`config.mk`:
```
export PLATFORM = asap7
export DESIGN_NAME = warmboot_sequencer
export DESIGN_NICKNAME = d
export VERILOG_FILES = /design/src/rtl/warmboot_pkg.sv /design/src/rtl/warmboot_cycle_counter.sv /design/src/rtl/warmboot_sequencer.sv
export SDC_FILE = /design/constraint.sdc
export NUM_CORES = 1
export LEC_CHECK = 0
export BUFFER_PORTS_ARGS = -buffer_cell BUFx2_ASAP7_75t_R
export CAP_MARGIN = 30
export CORE_ASPECT_RATIO = 0.7
export CORE_MARGIN = 0.75
export CORE_UTILIZATION = 58
export CORNER = BC
export CTS_BUF_LIST = BUFx8_ASAP7_75t_R BUFx16f_ASAP7_75t_R
export DETAILED_ROUTE_END_ITERATION = 8
export MAX_ROUTING_LAYER = M5
export PLACE_DENSITY = 0.86
export SLEW_MARGIN = 25
export SYNTH_ARGS = -nofsm -noshare
export SYNTH_HDL_FRONTEND = slang
export SYNTH_SLANG_ARGS = --single-unit
export TNS_END_PERCENT = 100
```
`constraint.sdc`:
```
# times in ps, capacitances in fF
create_clock -name UserCLK -period 350 [get_ports UserCLK]
set_input_delay 70 -clock UserCLK [delete_from_list [all_inputs] [get_ports UserCLK]]
set_output_delay 70 -clock UserCLK [all_outputs]
set_load 5 [all_outputs]
```
`src/rtl/warmboot_pkg.sv`:
```
// Shared types for the warm-boot sequencer: state encoding and default slot width.
package warmboot_pkg;

    localparam int SLOT_W_DEF = 4;

    typedef enum logic [2:0] {
        ST_BOOTUP    = 3'd0,
        ST_IDLE      = 3'd1,
        ST_ARM       = 3'd2,
        ST_REQ       = 3'd3,
        ST_WAIT_DOWN = 3'd4,
        ST_WAIT_UP   = 3'd5,
        ST_RELEASE   = 3'd6,
        ST_ERROR     = 3'd7
    } wb_state_t;

    function automatic logic is_handshake_state(input wb_state_t st);
        return (st == ST_REQ) || (st == ST_WAIT_DOWN) || (st == ST_WAIT_UP);
    endfunction

endpackage

```
`src/rtl/warmboot_cycle_counter.sv`:
```
// Saturating cycle counter with synchronous clear; term flags the enabled cycle that completes LIMIT counts.
module warmboot_cycle_counter #(
    parameter int LIMIT = 16,
    parameter int WIDTH = $clog2(LIMIT + 1)
) (
    input  logic clk,
    input  logic rst,
    input  logic clr,
    input  logic en,
    output logic term
);

    localparam logic [WIDTH-1:0] LAST = WIDTH'(LIMIT - 1);
    localparam logic [WIDTH-1:0] MAX  = WIDTH'(LIMIT);

    logic [WIDTH-1:0] count;

    always_ff @(posedge clk) begin
        if (rst || clr) begin
            count <= '0;
        end else if (en && (count != MAX)) begin
            count <= count + 1'b1;
        end
    end

    assign term = en && (count == LAST);

endmodule

```
`src/rtl/warmboot_sequencer.sv`:
```
// Warm-boot sequencer: qualifies BOOT/SLOT, runs the req/ack and CONFIGURED handshakes, holds fabric reset.
// Optional timeout/ERROR handling is built when WARMBOOT_TIMEOUT_EN is defined.
module warmboot_sequencer
    import warmboot_pkg::*;
#(
    parameter int HOLD_CYCLES    = 16,
    parameter int RST_CYCLES     = 8,
    parameter int TIMEOUT_CYCLES = 1048576,
    parameter int SLOT_W         = SLOT_W_DEF
) (
    input  logic              UserCLK,
    input  logic              RESET,
    input  logic              boot_i,
    input  logic [SLOT_W-1:0] slot_i,
    output logic              cfg_req_o,
    output logic [SLOT_W-1:0] cfg_slot_o,
    input  logic              cfg_ack_i,
    input  logic              configured_i,
    output logic              fabric_rst_o,
    output logic              busy_o,
    output logic              error_o,
    output logic [SLOT_W-1:0] last_slot_o
);

    wb_state_t state_q, state_d;
    logic      rearm_q;
    logic      latch_slot;
    logic      hold_en, hold_term;
    logic      rel_en, rel_term;
    logic      timeout_hit;

    always_ff @(posedge UserCLK) begin
        if (RESET) begin
            state_q <= ST_BOOTUP;
        end else begin
            state_q <= state_d;
        end
    end

    // Rearm requires boot_i to be seen low in IDLE, so a held request cannot retrigger.
    always_ff @(posedge UserCLK) begin
        if (RESET) begin
            rearm_q <= 1'b0;
        end else if (latch_slot) begin
            rearm_q <= 1'b0;
        end else if ((state_q == ST_IDLE) && !boot_i) begin
            rearm_q <= 1'b1;
        end
    end

    always_ff @(posedge UserCLK) begin
        if (RESET) begin
            cfg_slot_o  <= '0;
            last_slot_o <= '0;
        end else if (latch_slot) begin
            cfg_slot_o  <= slot_i;
            last_slot_o <= slot_i;
        end
    end

    assign hold_en = boot_i && (((state_q == ST_IDLE) && rearm_q) || (state_q == ST_ARM));
    assign rel_en  = (state_q == ST_RELEASE);

    warmboot_cycle_counter #(.LIMIT(HOLD_CYCLES)) u_hold_cnt (
        .clk  (UserCLK),
        .rst  (RESET),
        .clr  (!hold_en),
        .en   (hold_en),
        .term (hold_term)
    );

    warmboot_cycle_counter #(.LIMIT(RST_CYCLES)) u_rel_cnt (
        .clk  (UserCLK),
        .rst  (RESET),
        .clr  (!rel_en),
        .en   (rel_en),
        .term (rel_term)
    );

`ifdef WARMBOOT_TIMEOUT_EN
    logic tmo_en;
    logic error_q;

    assign tmo_en = is_handshake_state(state_q);

    // Clearing on any state change restarts the budget for each handshake phase.
    warmboot_cycle_counter #(.LIMIT(TIMEOUT_CYCLES)) u_tmo_cnt (
        .clk  (UserCLK),
        .rst  (RESET),
        .clr  (!tmo_en || (state_d != state_q)),
        .en   (tmo_en),
        .term (timeout_hit)
    );

    always_ff @(posedge UserCLK) begin
        if (RESET) begin
            error_q <= 1'b0;
        end else if (state_d == ST_ERROR) begin
            error_q <= 1'b1;
        end
    end

    assign error_o = error_q;
`else
    assign timeout_hit = 1'b0;
    assign error_o     = 1'b0;
`endif

    always_comb begin
        state_d    = state_q;
        latch_slot = 1'b0;
        case (state_q)
            ST_BOOTUP: begin
                if (configured_i) state_d = ST_RELEASE;
            end
            ST_IDLE: begin
                if (boot_i && rearm_q) begin
                    if (hold_term) begin
                        state_d    = ST_REQ;
                        latch_slot = 1'b1;
                    end else begin
                        state_d = ST_ARM;
                    end
                end
            end
            ST_ARM: begin
                if (!boot_i) begin
                    state_d = ST_IDLE;
                end else if (hold_term) begin
                    state_d    = ST_REQ;
                    latch_slot = 1'b1;
                end
            end
            ST_REQ: begin
                if (cfg_ack_i)        state_d = ST_WAIT_DOWN;
                else if (timeout_hit) state_d = ST_ERROR;
            end
            ST_WAIT_DOWN: begin
                if (!configured_i)    state_d = ST_WAIT_UP;
                else if (timeout_hit) state_d = ST_ERROR;
            end
            ST_WAIT_UP: begin
                if (configured_i)     state_d = ST_RELEASE;
                else if (timeout_hit) state_d = ST_ERROR;
            end
            ST_RELEASE: begin
                if (rel_term) state_d = ST_IDLE;
            end
`ifdef WARMBOOT_TIMEOUT_EN
            ST_ERROR: begin
                state_d = ST_RELEASE;
            end
`endif
            default: begin
                state_d = ST_BOOTUP;
            end
        endcase
    end

    assign cfg_req_o    = (state_q == ST_REQ);
    assign fabric_rst_o = !((state_q == ST_IDLE) || (state_q == ST_ARM));
    assign busy_o       = !((state_q == ST_IDLE) || (state_q == ST_ARM));

endmodule

```
After elaboration in Yosys (flattened, before gate mapping)

Index checks and enable logic that the tools add are counted.

Output and inout bits: 12
Register bits after elaboration: 17
Word-level logic and storage cells: 56
Input port bits: 9

Eq/ne operators: 16
Muxes and demuxes: 13
Reduce and logical (&&, ||, !) cells: 20
Add/subtract/negate cells: 2

Operators by type and width:

| cell                                                   | count |
|---|---|
| 2-to-1 mux 3 bit                                       | 7 |
| case mux 3 bit (6 select lines)                        | 1 |
| == test 3 bit (second input constant)                  | 3 |
| logical AND 1 bit                                      | 8 |
| inequality test 2 x 1 -> 1 bit (second input constant) | 4 |
| == test 3 x 2 -> 1 bit (second input constant)         | 2 |
| AND reduction 6 bit                                    | 1 |
| adder 5 x 1 -> 5 bit (second input constant)           | 1 |
| == test 5 x 4 -> 1 bit (second input constant)         | 1 |
| inequality test 5 bit (second input constant)          | 1 |
| adder 4 x 1 -> 4 bit (second input constant)           | 1 |
| == test 4 x 3 -> 1 bit (second input constant)         | 1 |
| logical NOT 1 bit                                      | 4 |
| logical OR 1 bit                                       | 4 |
| 2-to-1 mux 1 bit                                       | 4 |
| inequality test 4 bit (second input constant)          | 1 |
| OR reduction 2 bit                                     | 2 |
| == test 3 x 1 -> 1 bit (second input constant)         | 1 |
| logical NOT 3 bit                                      | 1 |
| inequality test 3 bit (second input constant)          | 1 |
| inequality test 2 bit (second input constant)          | 1 |
| case mux 1 bit (2 select lines)                        | 1 |

Depth between registers and ports, before layout

Gate-level depths: netlist of run 1.

Depth after elaboration: 9
Gate-level depth with buffers: 7
Gate-level depth less buffers: 5

Modules after synthesis

A second synthesis of run 1 with hierarchy kept.

Cells, all modules: 123
Area, all modules: 15.280 µm²

By module, submodules not included:

| module                              | sequential area each (µm²) | cells each | instances | area an instance (µm²) |
|---|---|---|---|---|
| warmboot_sequencer                  | 2.333                      | 74         | 1         | 8.588 |
| warmboot_cycle_counter (u_hold_cnt) | 1.458                      | 26         | 1         | 3.397 |
| warmboot_cycle_counter (u_rel_cnt)  | 1.166                      | 23         | 1         | 3.295 |

Least setup slack after synthesis of run 1

OpenSTA, ideal clock, no wires.

Kind: flip-flop to output port
Start: register state_q[1]
End: output fabric_rst_o
Path buffers: 2
Setup slack: 156.5 ps
Stages on the path, launching flop included: 6
Data arrival time: 123.5 ps
Required time: 280.0 ps
Path through: DFFHQNx1 BUFx6f INVx8 NAND2x1 AO21x1 BUFx2

Word-level cells in the longest chain between the ends: 3
Elaborated cells on any way between the ends: 4
Classes of those cells: 2 x eq/ne; 2 x reduce/logical

Ends and longest elaborated chain:

| element                                                                 | RTL line                 | RTL |
|---|---|---|
| start: declaration                                                      | warmboot_sequencer.sv:25 | `wb_state_t state_q, state_d;` |
| start signal: assignment                                                | warmboot_sequencer.sv:36 | `state_q <= state_d;` |
| == test 3 x 1 -> 1 bit / == test 3 x 2 -> 1 bit (equally long branches) | --                       |  |
| logical OR 1 bit (*)                                                    | --                       |  |
| logical NOT 1 bit (*)                                                   | --                       |  |
| end: declaration                                                        | warmboot_sequencer.sv:19 | `output logic fabric_rst_o,` |

Every way passes the cells marked *; elsewhere a longest branch is shown, timed or not.

Worst setup path in the final report of run 1

Start: register state_q[0]
End: output cfg_req_o

Word-level cells in the longest chain between the ends: 1

Ends and longest elaborated chain:

| element                | RTL line                  | RTL |
|---|---|---|
| == test 3 x 2 -> 1 bit | warmboot_sequencer.sv:160 | `assign cfg_req_o = (state_q == ST_REQ);` |
| end: declaration       | warmboot_sequencer.sv:15  | `output logic cfg_req_o,` |

No other way between the ends.

==> impl_metrics.toml, run 1 <==
[cells_and_area]
n_antenna_cell = 0
area_delta_synth_final_pct = 10.8
num-nets-final = 130
drive_gt1_share_pct = 35.8

[global_routing]
grt_start_max_net_pins = 12
grt_pass1_wl_um = 369
grt_pass1_vias = 833
grt.total_usage_pct = 9.93
grt.overflow.total = 0

[floorplanning]
initial_core_util_pct = 63.0
die_area_um2 = 41.1
die_w_um = 7.35
core_um2 = 22.0
pin_count = 21
fp.dieH_um = 5.60
num_rows = 14

[sta]
skew_ps = 1.23
setup_tns_ps = 0
timing.fmax_mhz = 4040
timing.final.crit_period_ps = 247
finalMaxSlewViolations = 0
hold_ws_ps = 44.9
rsz0062_at_grt = "no"
final-setup-viol-count = 0
hold_violations = 0
tightest_slew_ps = 88.2
slew_headroom_pct = 72.4
min_period_over_period_pct = 70.6

[cts]
postCtsSetupRepairBufs = 0
ctsResizeCount = 0
root_buffer = "BUFx8"
clock_latency_ps = 33
cts_sinks = 17
ctsHoldBuffers = 0
clk_path_buf_depth = 2
htreeDepth = 1
cts_tree = "done"
clk_pin_slew_worst_paths_ps = 11
cts-buffers-inserted = 3

[detailed_routing]
detail-route-antenna-nets = 0
drt_first_pass_iters = 2
totalWireLength_um = 225
wl_per_cell_um = 1.52
drtIter0Drc = 3
vias_per_cell = 6.34
drc = 0
vias = 939

[place]
gp_congestion = 0.508
dp_hpwl_um = 175
port_buffers = 19

[synthesis]
synthArstFlopShare_pct = 0
synth_largest_area_cell = "DFFHQNx1"
synth_top_area_share_pct = 35.7
yosysMostFrequentCell = "DFFHQNx1"
netlist_top_cells_area = "DFFHQNx1, OR3x1, OA211x2, AND3x1, NAND2x1"
yosys_warnings = 1
syn-cell-area_um2 = 13.9
ys_ff_latch = 17
ys_seq_area_share_pct = 35.7
synth-main-ff-cell = "DFFHQNx1"
syn_inst = 110
synth_common_cells = "DFFHQNx1, INVx1, OR3x1"
syn_nets = 119
yosysUniqueCellTypes = 28
syn_area_per_cell_um2 = 0.126

[worst_setup_path]
path_cells = "INVx1, AND3x1, BUFx2"
reg2reg_depth = 5
crit_cells = 3
critPathCaptureType = "output port"
cp_num_buf_inv = 2
slowest_stage = "DFFHQNx1"
worstPathMaxFanout = 11
cp.required_ps = 280
cp-start-kind = "flop"
max_stage_delay_ps = 60
arrival_ps = 177
critical_path_class = "reg2out"
path_delay_family = "flip-flops"

[power_and_ir_drop]
power_density_nw_per_um2 = 19300
fin_total_pwr_w = 0.000298
ir_drop_mv = 7.72
leakage_nw = 9.34

[min_path]
hold_class = "reg2reg"
worstHoldPathCells = 1

[run]
drv_cap = 0

[status]
status = "finished, final reports clean"
-- metrics by stage --
step / cell area [um^2] / utilization, % / setup WS (ps) / instances
2_1_floorplan: 13.9 / - / 156 / 110
3_3_place_gp: 14.8 / 67.3 / 144 / 144
3_5_place_dp: 14.8 / 67.3 / 141 / 144
4_1_cts: 15.4 / 69.8 / 105 / 148
5_1_grt: 15.4 / 69.8 / 97.4 / 148
6_report: 15.4 / 69.8 / 103 / 148
-- path summary, 6_finish.rpt --
kind                              to  slack (ps)                    start
max                        cfg_req_o         103  state_q[0]$_SDFFE_PP0P_
min             rearm_q$_SDFFE_PP0P_          45     rearm_q$_SDFFE_PP0P_
max reg2reg  state_q[0]$_SDFFE_PP0P_         154  state_q[0]$_SDFFE_PP0P_
min reg2reg     rearm_q$_SDFFE_PP0P_          45     rearm_q$_SDFFE_PP0P_
-- cells by family (layout without fill, tap and decap cells) --
| logic type | after synthesis | in the layout | synth area share [%] |
|---|---|---|---|
| and+or+nand+nor | 39 | 39 | 26.2 |
| other | 1 | 1 | 0.315 |
| xor gates and xnor gates | 3 | 3 | 3.46 |
| AOI/OAI and AO/OA | 23 | 23 | 20.0 |
| buffers and inverters | 27 | 37 | 14.3 |
| DFF | 17 | 17 | 35.7 |
-- report_power, final --
group	switching, W	internal, W
clock network	0.0000245	0.0000395
registers	0.0000247	0.0000896
logic	0.0000663	0.0000529
-- layer usage --
metal,routed length [um],vias up,GRT usage [%]
M5,5,0,2.69
M3,93,62,12.8
M7,0,-,-
M1,-,383,-
M2,101,489,19.1
M4,24,5,2.76
M6,0,0,-
-- registers in the layout, summed over array words and instances (netlist names) --
name / flops
u_hold_cnt.count: 5
u_rel_cnt.count: 4
state_q: 3
rearm_q: 1
last_slot_o: 4
-- layout make-up --
class,instances,area (um^2)
sequential,17,4.96
tie,1,0.0437
timing repair buffer,19,1.39
multi-input combinational,65,6.91
fill,104,6.65
clock inverter,1,0.0437
clock buffer,3,0.525
tap,28,0.816
inverter,14,0.714
-- placed cells by master (no fill, tap or decap), drive strengths merged, types with 2 or more instances in the layout --
cell type	netlist	layout
BUF	13	22
DFFHQN	17	17
INV	14	15
OR3	10	10
AND3	7	7
NAND2	7	7
OA211	6	6
AND2	5	5
OAI21	4	4
AOI21	4	4
AO21	3	3
OR4	3	3
NOR2	2	2
XOR2	2	2
NOR3	2	2
OA21	2	2
AND4	2	2
-- worst reg2reg max path, stage by stage (launching register included) --
cell and delay (ps):
DFFHQNx1 60, INVx1 31, AND3x1 29, AO22x2 30
OA21x2 21, OA31x2 19
No activity file was read; power rests on OpenSTA's default activity.
==> run 2, diff against run 1 <==
--- a/config.mk
+++ b/config.mk
@@ -5,16 +5,17 @@
 export SDC_FILE = /design/constraint.sdc
 export NUM_CORES = 1
 export LEC_CHECK = 0
+export ABC_AREA = 1
 export BUFFER_PORTS_ARGS = -buffer_cell BUFx2_ASAP7_75t_R
 export CAP_MARGIN = 30
 export CORE_ASPECT_RATIO = 0.7
 export CORE_MARGIN = 0.75
-export CORE_UTILIZATION = 58
+export CORE_UTILIZATION = 51
 export CORNER = BC
 export CTS_BUF_LIST = BUFx8_ASAP7_75t_R BUFx16f_ASAP7_75t_R
 export DETAILED_ROUTE_END_ITERATION = 8
 export MAX_ROUTING_LAYER = M5
-export PLACE_DENSITY = 0.86
+export PLACE_DENSITY = 0.79
 export SLEW_MARGIN = 25
 export SYNTH_ARGS = -nofsm -noshare
 export SYNTH_HDL_FRONTEND = slang
==> constraint.sdc (replaced) <==
# times in ps, capacitances in fF
create_clock -name UserCLK -period 210 [get_ports UserCLK]
set_input_delay 42 -clock UserCLK [delete_from_list [all_inputs] [get_ports UserCLK]]
set_output_delay 42 -clock UserCLK [all_outputs]
set_load 5 [all_outputs]
==> run 2 against run 1 <==
Compared with the run above:
- synthesized cell count grew 25%
- hold slack worse by 25 ps
- non-clock buffer count rose by 8
- cell count grew 28%
- cell area up 28%
- core utilization down 7.2 points
- combinational power increased by 130%
- critical path depth up 2
- clock power is 140% higher
- via count rose by 13%
- total power rose by 99%
==> impl_metrics.toml, run 2 <==
[status]
status = "finished, final reports clean"

[place]
placed_area_um2 = 18.4
port_buffers = 19
dp_hpwl_um = 207
gp_congestion = 0.562
place_ws_ps = 12.0

[power_and_ir_drop]
power_density_nw_per_um2 = 29900
leakage_nw = 13.0
ir_drop_mv = 5.05

[detailed_routing]
drtIter0Drc = 4
wl_per_cell_um = 1.29
totalWireLength_um = 246
drt_first_pass_iters = 2
vias_per_cell = 5.59
drc = 0
detail-route-antenna-nets = 0
vias = 1063

[worst_setup_path]
cp.required_ps = 168
cp-start-kind = "flop"
reg2reg_to = "state_q[1]$_SDFFE_PP0P_"
slowest_stage = "DFFHQNx1"
worstPathMaxFanout = 6
reg2reg_depth = 10
max_stage_delay_ps = 39
critPathLaunch = "state_q[0]$_SDFFE_PP0P_"
critPathCaptureType = "output port"
path_delay_family = "buffers and inverters"
path_cells = "BUFx6f, INVx8, NAND3x2, AND2x2, BUFx2"
crit_end = "busy_o"
cp_num_buf_inv = 3
rrSetupSlack_ps = 30
critical_path_class = "reg2out"
crit_cells = 5
r2r_start = "state_q[0]$_SDFFE_PP0P_"
arrival_ps = 162

[synthesis]
yosys_warnings = 1
yosysUniqueCellTypes = 27
synth-main-ff-cell = "DFFHQNx1"
synth_largest_area_cell = "DFFHQNx1"
syn_area_per_cell_um2 = 0.125
ys_ff_latch = 17
syn_inst = 137
yosysMostFrequentCell = "INVx1"
syn_nets = 146
syn-cell-area_um2 = 17.1
synthArstFlopShare_pct = 0
synth_common_cells = "INVx1, DFFHQNx1, NAND2x1, OAI21x1, AOI21x1"
ys_seq_area_share_pct = 29.0
synth_top_area_share_pct = 29.0
netlist_top_cells_area = "DFFHQNx1, OAI21x1, AOI21x1, NAND2x1, INVx1"

[min_path]
hold_class = "in2reg"

[cts]
clk_pin_slew_worst_paths_ps = 12
root_buffer = "BUFx8"
clk_path_buf_depth = 2
htreeDepth = 1
cts-buffers-inserted = 3
cts_tree = "done"
cts_sinks = 17
clock_latency_ps = 34

[sta]
skew_ps = 1.76
setup_tns_ps = 0
finalMaxSlewViolations = 0
layout_setup_ws_ps = 5.77
timing.fmax_mhz = 4900
slew_headroom_pct = 74.7
timing.final.crit_period_ps = 204
hold_violations = 0
rsz0062_at_grt = "no"
final-setup-viol-count = 0
min_period_over_period_pct = 97.3
tightest_slew_ps = 81.0

[cells_and_area]
largest_reg_flops = 5
largest_register = "u_hold_cnt.count"
layout_common_cells = "INVx1, BUFx2, DFFHQNx1"
reg.largest.list = "u_hold_cnt.count x5, last_slot_o x4, u_rel_cnt.count x4"
finalInstanceArea_um2 = 19.7
area_delta_synth_final_pct = 15.5
n_antenna_cell = 0
drive_gt1_share_pct = 39.1
num-nets-final = 166
final_common_cell = "INVx1"

[global_routing]
grt_pass1_wl_um = 445
grt.overflow.total = 0
grt_start_max_net_pins = 12
grt.total_usage_pct = 8.55
grt_pass1_vias = 1066

[floorplanning]
initial_core_util_pct = 54.2
num_rows = 17
pin_count = 21
die_area_um2 = 53.4
fp.dieH_um = 6.34
core_um2 = 31.5
die_w_um = 8.42

[run]
drv_cap = 0
## run 2: cells by family (layout without fill, tap and decap cells)
logic type,count (synthesis),after routing,share of synthesized area [%]
AO/OA/AOI/OAI,35,35,22.6
buffers and inverters,37,56,16.1
flip-flops,17,17,29.0
other,1,1,0.256
AND/OR/NAND/NOR,45,45,30.1
XOR/XNOR,2,2,1.88
## run 2: how the worst min path moves through the flow
stage | start | to | cells after the start
final | RESET | state_q[0]$_SDFFE_PP0P_ | 2
after CTS | RESET | state_q[0]$_SDFFE_PP0P_ | 2
after global placement | last_slot_o[2]$_SDFFE_PP0P_ | last_slot_o[2]$_SDFFE_PP0P_ | 1
after floorplan | last_slot_o[0]$_SDFFE_PP0P_ | last_slot_o[0]$_SDFFE_PP0P_ | 1
after detailed placement | last_slot_o[0]$_SDFFE_PP0P_ | last_slot_o[0]$_SDFFE_PP0P_ | 1
after global routing | RESET | state_q[0]$_SDFFE_PP0P_ | 2
## run 2: what timing repair did
item	CTS	global route
hold buffers	0	0
pin swaps	0	1
setup buffers	0	4
endpoints found under the hold margin	0	0
endpoints found under the setup margin	3	3
gates resized for setup	2	2
## run 2: layer usage
metal | GRT usage (%) | vias up | wire length [um]
M7 | - | - | 0
M6 | - | 0 | 0
M5 | 1.31 | 0 | 3
M4 | 3.13 | 6 | 21
M3 | 11.7 | 43 | 112
M2 | 16.1 | 560 | 109
M1 | - | 454 | -
## run 2: cell type report
class,instances,area (um^2)
tie,1,0.0437
clock buffer,4,0.846
fill,159,11.8
sequential,17,4.99
inverter,25,1.34
multi-input combinational,82,9.32
timing repair buffer,27,2.20
tap,34,0.991
## run 2: through the flow
stage | hold slack, ps | power (W) | utilization (%) | std cells
6_report | 20.3 | 0.000591 | 62.7 | 190
3_3_place_gp | 36.2 | 0.000419 | 58.6 | 182
5_1_grt | 20.1 | 0.000609 | 62.7 | 190
4_1_cts | 20.2 | 0.000572 | 61.4 | 186
2_1_floorplan | 35.1 | 0.000416 | - | 137
3_5_place_dp | 36.5 | 0.000420 | 58.6 | 182
## run 2: power breakdown
group / internal [W] / switching [W] / total, W / leakage (nW)
combinational: 0.000106 / 0.000169 / 0.000275 / 9.37
sequential: 0.000144 / 0.0000184 / 0.000162 / 2.88
clock: 0.000107 / 0.0000459 / 0.000153 / 0.783
total: 0.000358 / 0.000233 / 0.000591 / 13.0
==> run 3, diff against run 2 <==
--- a/config.mk
+++ b/config.mk
@@ -5,17 +5,16 @@
 export SDC_FILE = /design/constraint.sdc
 export NUM_CORES = 1
 export LEC_CHECK = 0
-export ABC_AREA = 1
 export BUFFER_PORTS_ARGS = -buffer_cell BUFx2_ASAP7_75t_R
 export CAP_MARGIN = 30
 export CORE_ASPECT_RATIO = 0.7
 export CORE_MARGIN = 0.75
-export CORE_UTILIZATION = 51
+export CORE_UTILIZATION = 49
 export CORNER = BC
 export CTS_BUF_LIST = BUFx8_ASAP7_75t_R BUFx16f_ASAP7_75t_R
 export DETAILED_ROUTE_END_ITERATION = 8
 export MAX_ROUTING_LAYER = M5
-export PLACE_DENSITY = 0.79
+export PLACE_DENSITY = 0.78
 export SLEW_MARGIN = 25
 export SYNTH_ARGS = -nofsm -noshare
 export SYNTH_HDL_FRONTEND = slang
==> run 3 against run 2 <==
Compared with the run above:
- cell count fell by 16%
- core utilization fell by 3.5 points
- largest power group unchanged
- critical endpoint unchanged
- total power fell by 12%
- setup slack improved by 0.33 ps
- sequential power rose by 2%
- die area fell by 12%
- cell area fell by 18%
==> impl_metrics.toml, run 3 (synthesized netlist as in run 1, its figures left out) <==
[status]
status = "finished, final reports clean"

[worst_setup_path]
cp-start-kind = "flop"
worstPathMaxFanout = 6
critical_path_class = "reg2out"
reg2reg_depth = 6
rrSetupSlack_ps = 26
cp.required_ps = 168
r2r_start = "state_q[0]$_SDFFE_PP0P_"
reg2reg_to = "u_hold_cnt.count[2]$_SDFFE_PP0P_"
critPathCaptureType = "output port"
arrival_ps = 162

[detailed_routing]
drc = 0
totalWireLength_um = 219
wl_per_cell_um = 1.38
wl_m4_um = 24
detail-route-antenna-nets = 0
dr_wl_m3_um = 92
drt_first_pass_iters = 2
highest_layer = "M5"
m2Wirelength_um = 93
vias = 969
vias_per_cell = 6.09
drtIter0Drc = 18

[cells_and_area]
finalInstanceArea_um2 = 16.2
n_antenna_cell = 0
reg.largest.list = "u_hold_cnt.count x5, last_slot_o x4, u_rel_cnt.count x4"
num-nets-final = 137
area_delta_synth_final_pct = 16.3
largest_reg_flops = 5
largest_register = "u_hold_cnt.count"
seq_area_um2 = 4.97
fin_util_pct = 59.2
layout_common_cells = "BUFx2, DFFHQNx1, INVx1"
drive_gt1_share_pct = 40.9
final_common_cell = "BUFx2"
multi_input_area_um2 = 6.91
fill_cells = 145

[min_path]
hold_start = "RESET"
worstHoldPathCells = 2
hold_end = "state_q[1]$_SDFFE_PP0P_"
hold_class = "in2reg"

[power_and_ir_drop]
power_density_nw_per_um2 = 32300
ir_drop_mv = 5.48
leakage_nw = 10.2

[sta]
timing.final.crit_period_ps = 204
final-setup-viol-count = 0
skew_ps = 1.60
tightest_slew_ps = 50.5
hold_violations = 0
slew_headroom_pct = 84.2
layout_setup_ws_ps = 6.09
timing.fmax_mhz = 4900
setup_tns_ps = 0
hold_ws_ps = 21.0
finalMaxSlewViolations = 0
rsz0062_at_grt = "no"
min_period_over_period_pct = 97.1

[cts]
cts_sinks = 17
clk_path_buf_depth = 2
cts-buffers-inserted = 3
root_buffer = "BUFx8"
clk_pin_slew_worst_paths_ps = 11
clock_latency_ps = 34
cts_tree = "done"
ctsHoldBuffers = 0
htreeDepth = 1

[global_routing]
grt_pass1_wl_um = 367
grt.total_usage_pct = 8.40
grt_pass1_vias = 837
grt_start_max_net_pins = 11
grt.overflow.total = 0

[place]
place_ws_ps = 25.4
dp_hpwl_um = 169
placed_area_um2 = 15.4
gp_congestion = 0.532
port_buffers = 19

[floorplanning]
die_area_um2 = 46.8
die_w_um = 7.86
pin_count = 21
num_rows = 16
fp.dieH_um = 5.96
initial_core_util_pct = 50.9
core_um2 = 27.3

[run]
drv_cap = 0
==> run 3: cell count changes in the layout (fill, tap and decap cells not counted), moves of 5 or more <==
cell / delta
INVx1: -7
AOI21x1: -8
OA211x2: +5
OAI21x1: -9
NAND2x1: -6
NOR2x1: -7
NOR2x2: -5
OR3x1: +10
==> run 3: worst max-delay path by stage <==
stage | from | to | cells past startpoint
6_report | state_q[1]$_SDFFE_PP0P_ | busy_o | 4
5_1_grt | state_q[1]$_SDFFE_PP0P_ | fabric_rst_o | 4
4_1_cts | state_q[1]$_SDFFE_PP0P_ | fabric_rst_o | 4
3_5_place_dp | state_q[0]$_SDFFE_PP0P_ | state_q[0]$_SDFFE_PP0P_ | 5
3_3_place_gp | state_q[0]$_SDFFE_PP0P_ | state_q[0]$_SDFFE_PP0P_ | 5
2_1_floorplan | u_hold_cnt.count[0]$_SDFFE_PP0P_ | state_q[0]$_SDFFE_PP0P_ | 6
==> run 3: layer usage <==
metal	vias to the layer above	track usage, %
M7	-	-
M6	0	-
M5	0	2.26
M4	13	3.43
M3	50	11.0
M2	509	15.0
M1	397	-
==> run 3: stage by stage <==
step	cells	total power (W)
finish	159	0.000522
detailed placement	153	0.000405
CTS	159	0.000522
floorplan	110	0.000392
global placement	153	0.000404
global route	159	0.000538
==> run 3: critical path: stages, from the launching register on <==
cell      delay, ps
DFFHQNx1         57
BUFx3            26
NAND2x1           7
AO21x1           17
BUFx2            20
==> run 3: cell type report <==
class,instances,area share [%]
multi-input combinational,65,42.8
timing repair buffer,26,12.4
inverter,14,4.42
tap,32,5.78
clock buffer,3,3.25
sequential,17,30.8
clock inverter,1,0.361
tie,1,0.271
==> run 3: power breakdown <==
part           total, W  internal, W  leakage [nW]  switching, W
logic          0.000249     0.000108          6.90      0.000141
clock network  0.000107    0.0000662         0.489     0.0000412
registers      0.000166     0.000150          2.83     0.0000161
total          0.000522     0.000324          10.2      0.000198
==> run 3: timing repair <==
action                                  CTS  global route
endpoints found under the setup margin    2             0
setup buffers                             2             0
gates resized for setup                   1             0
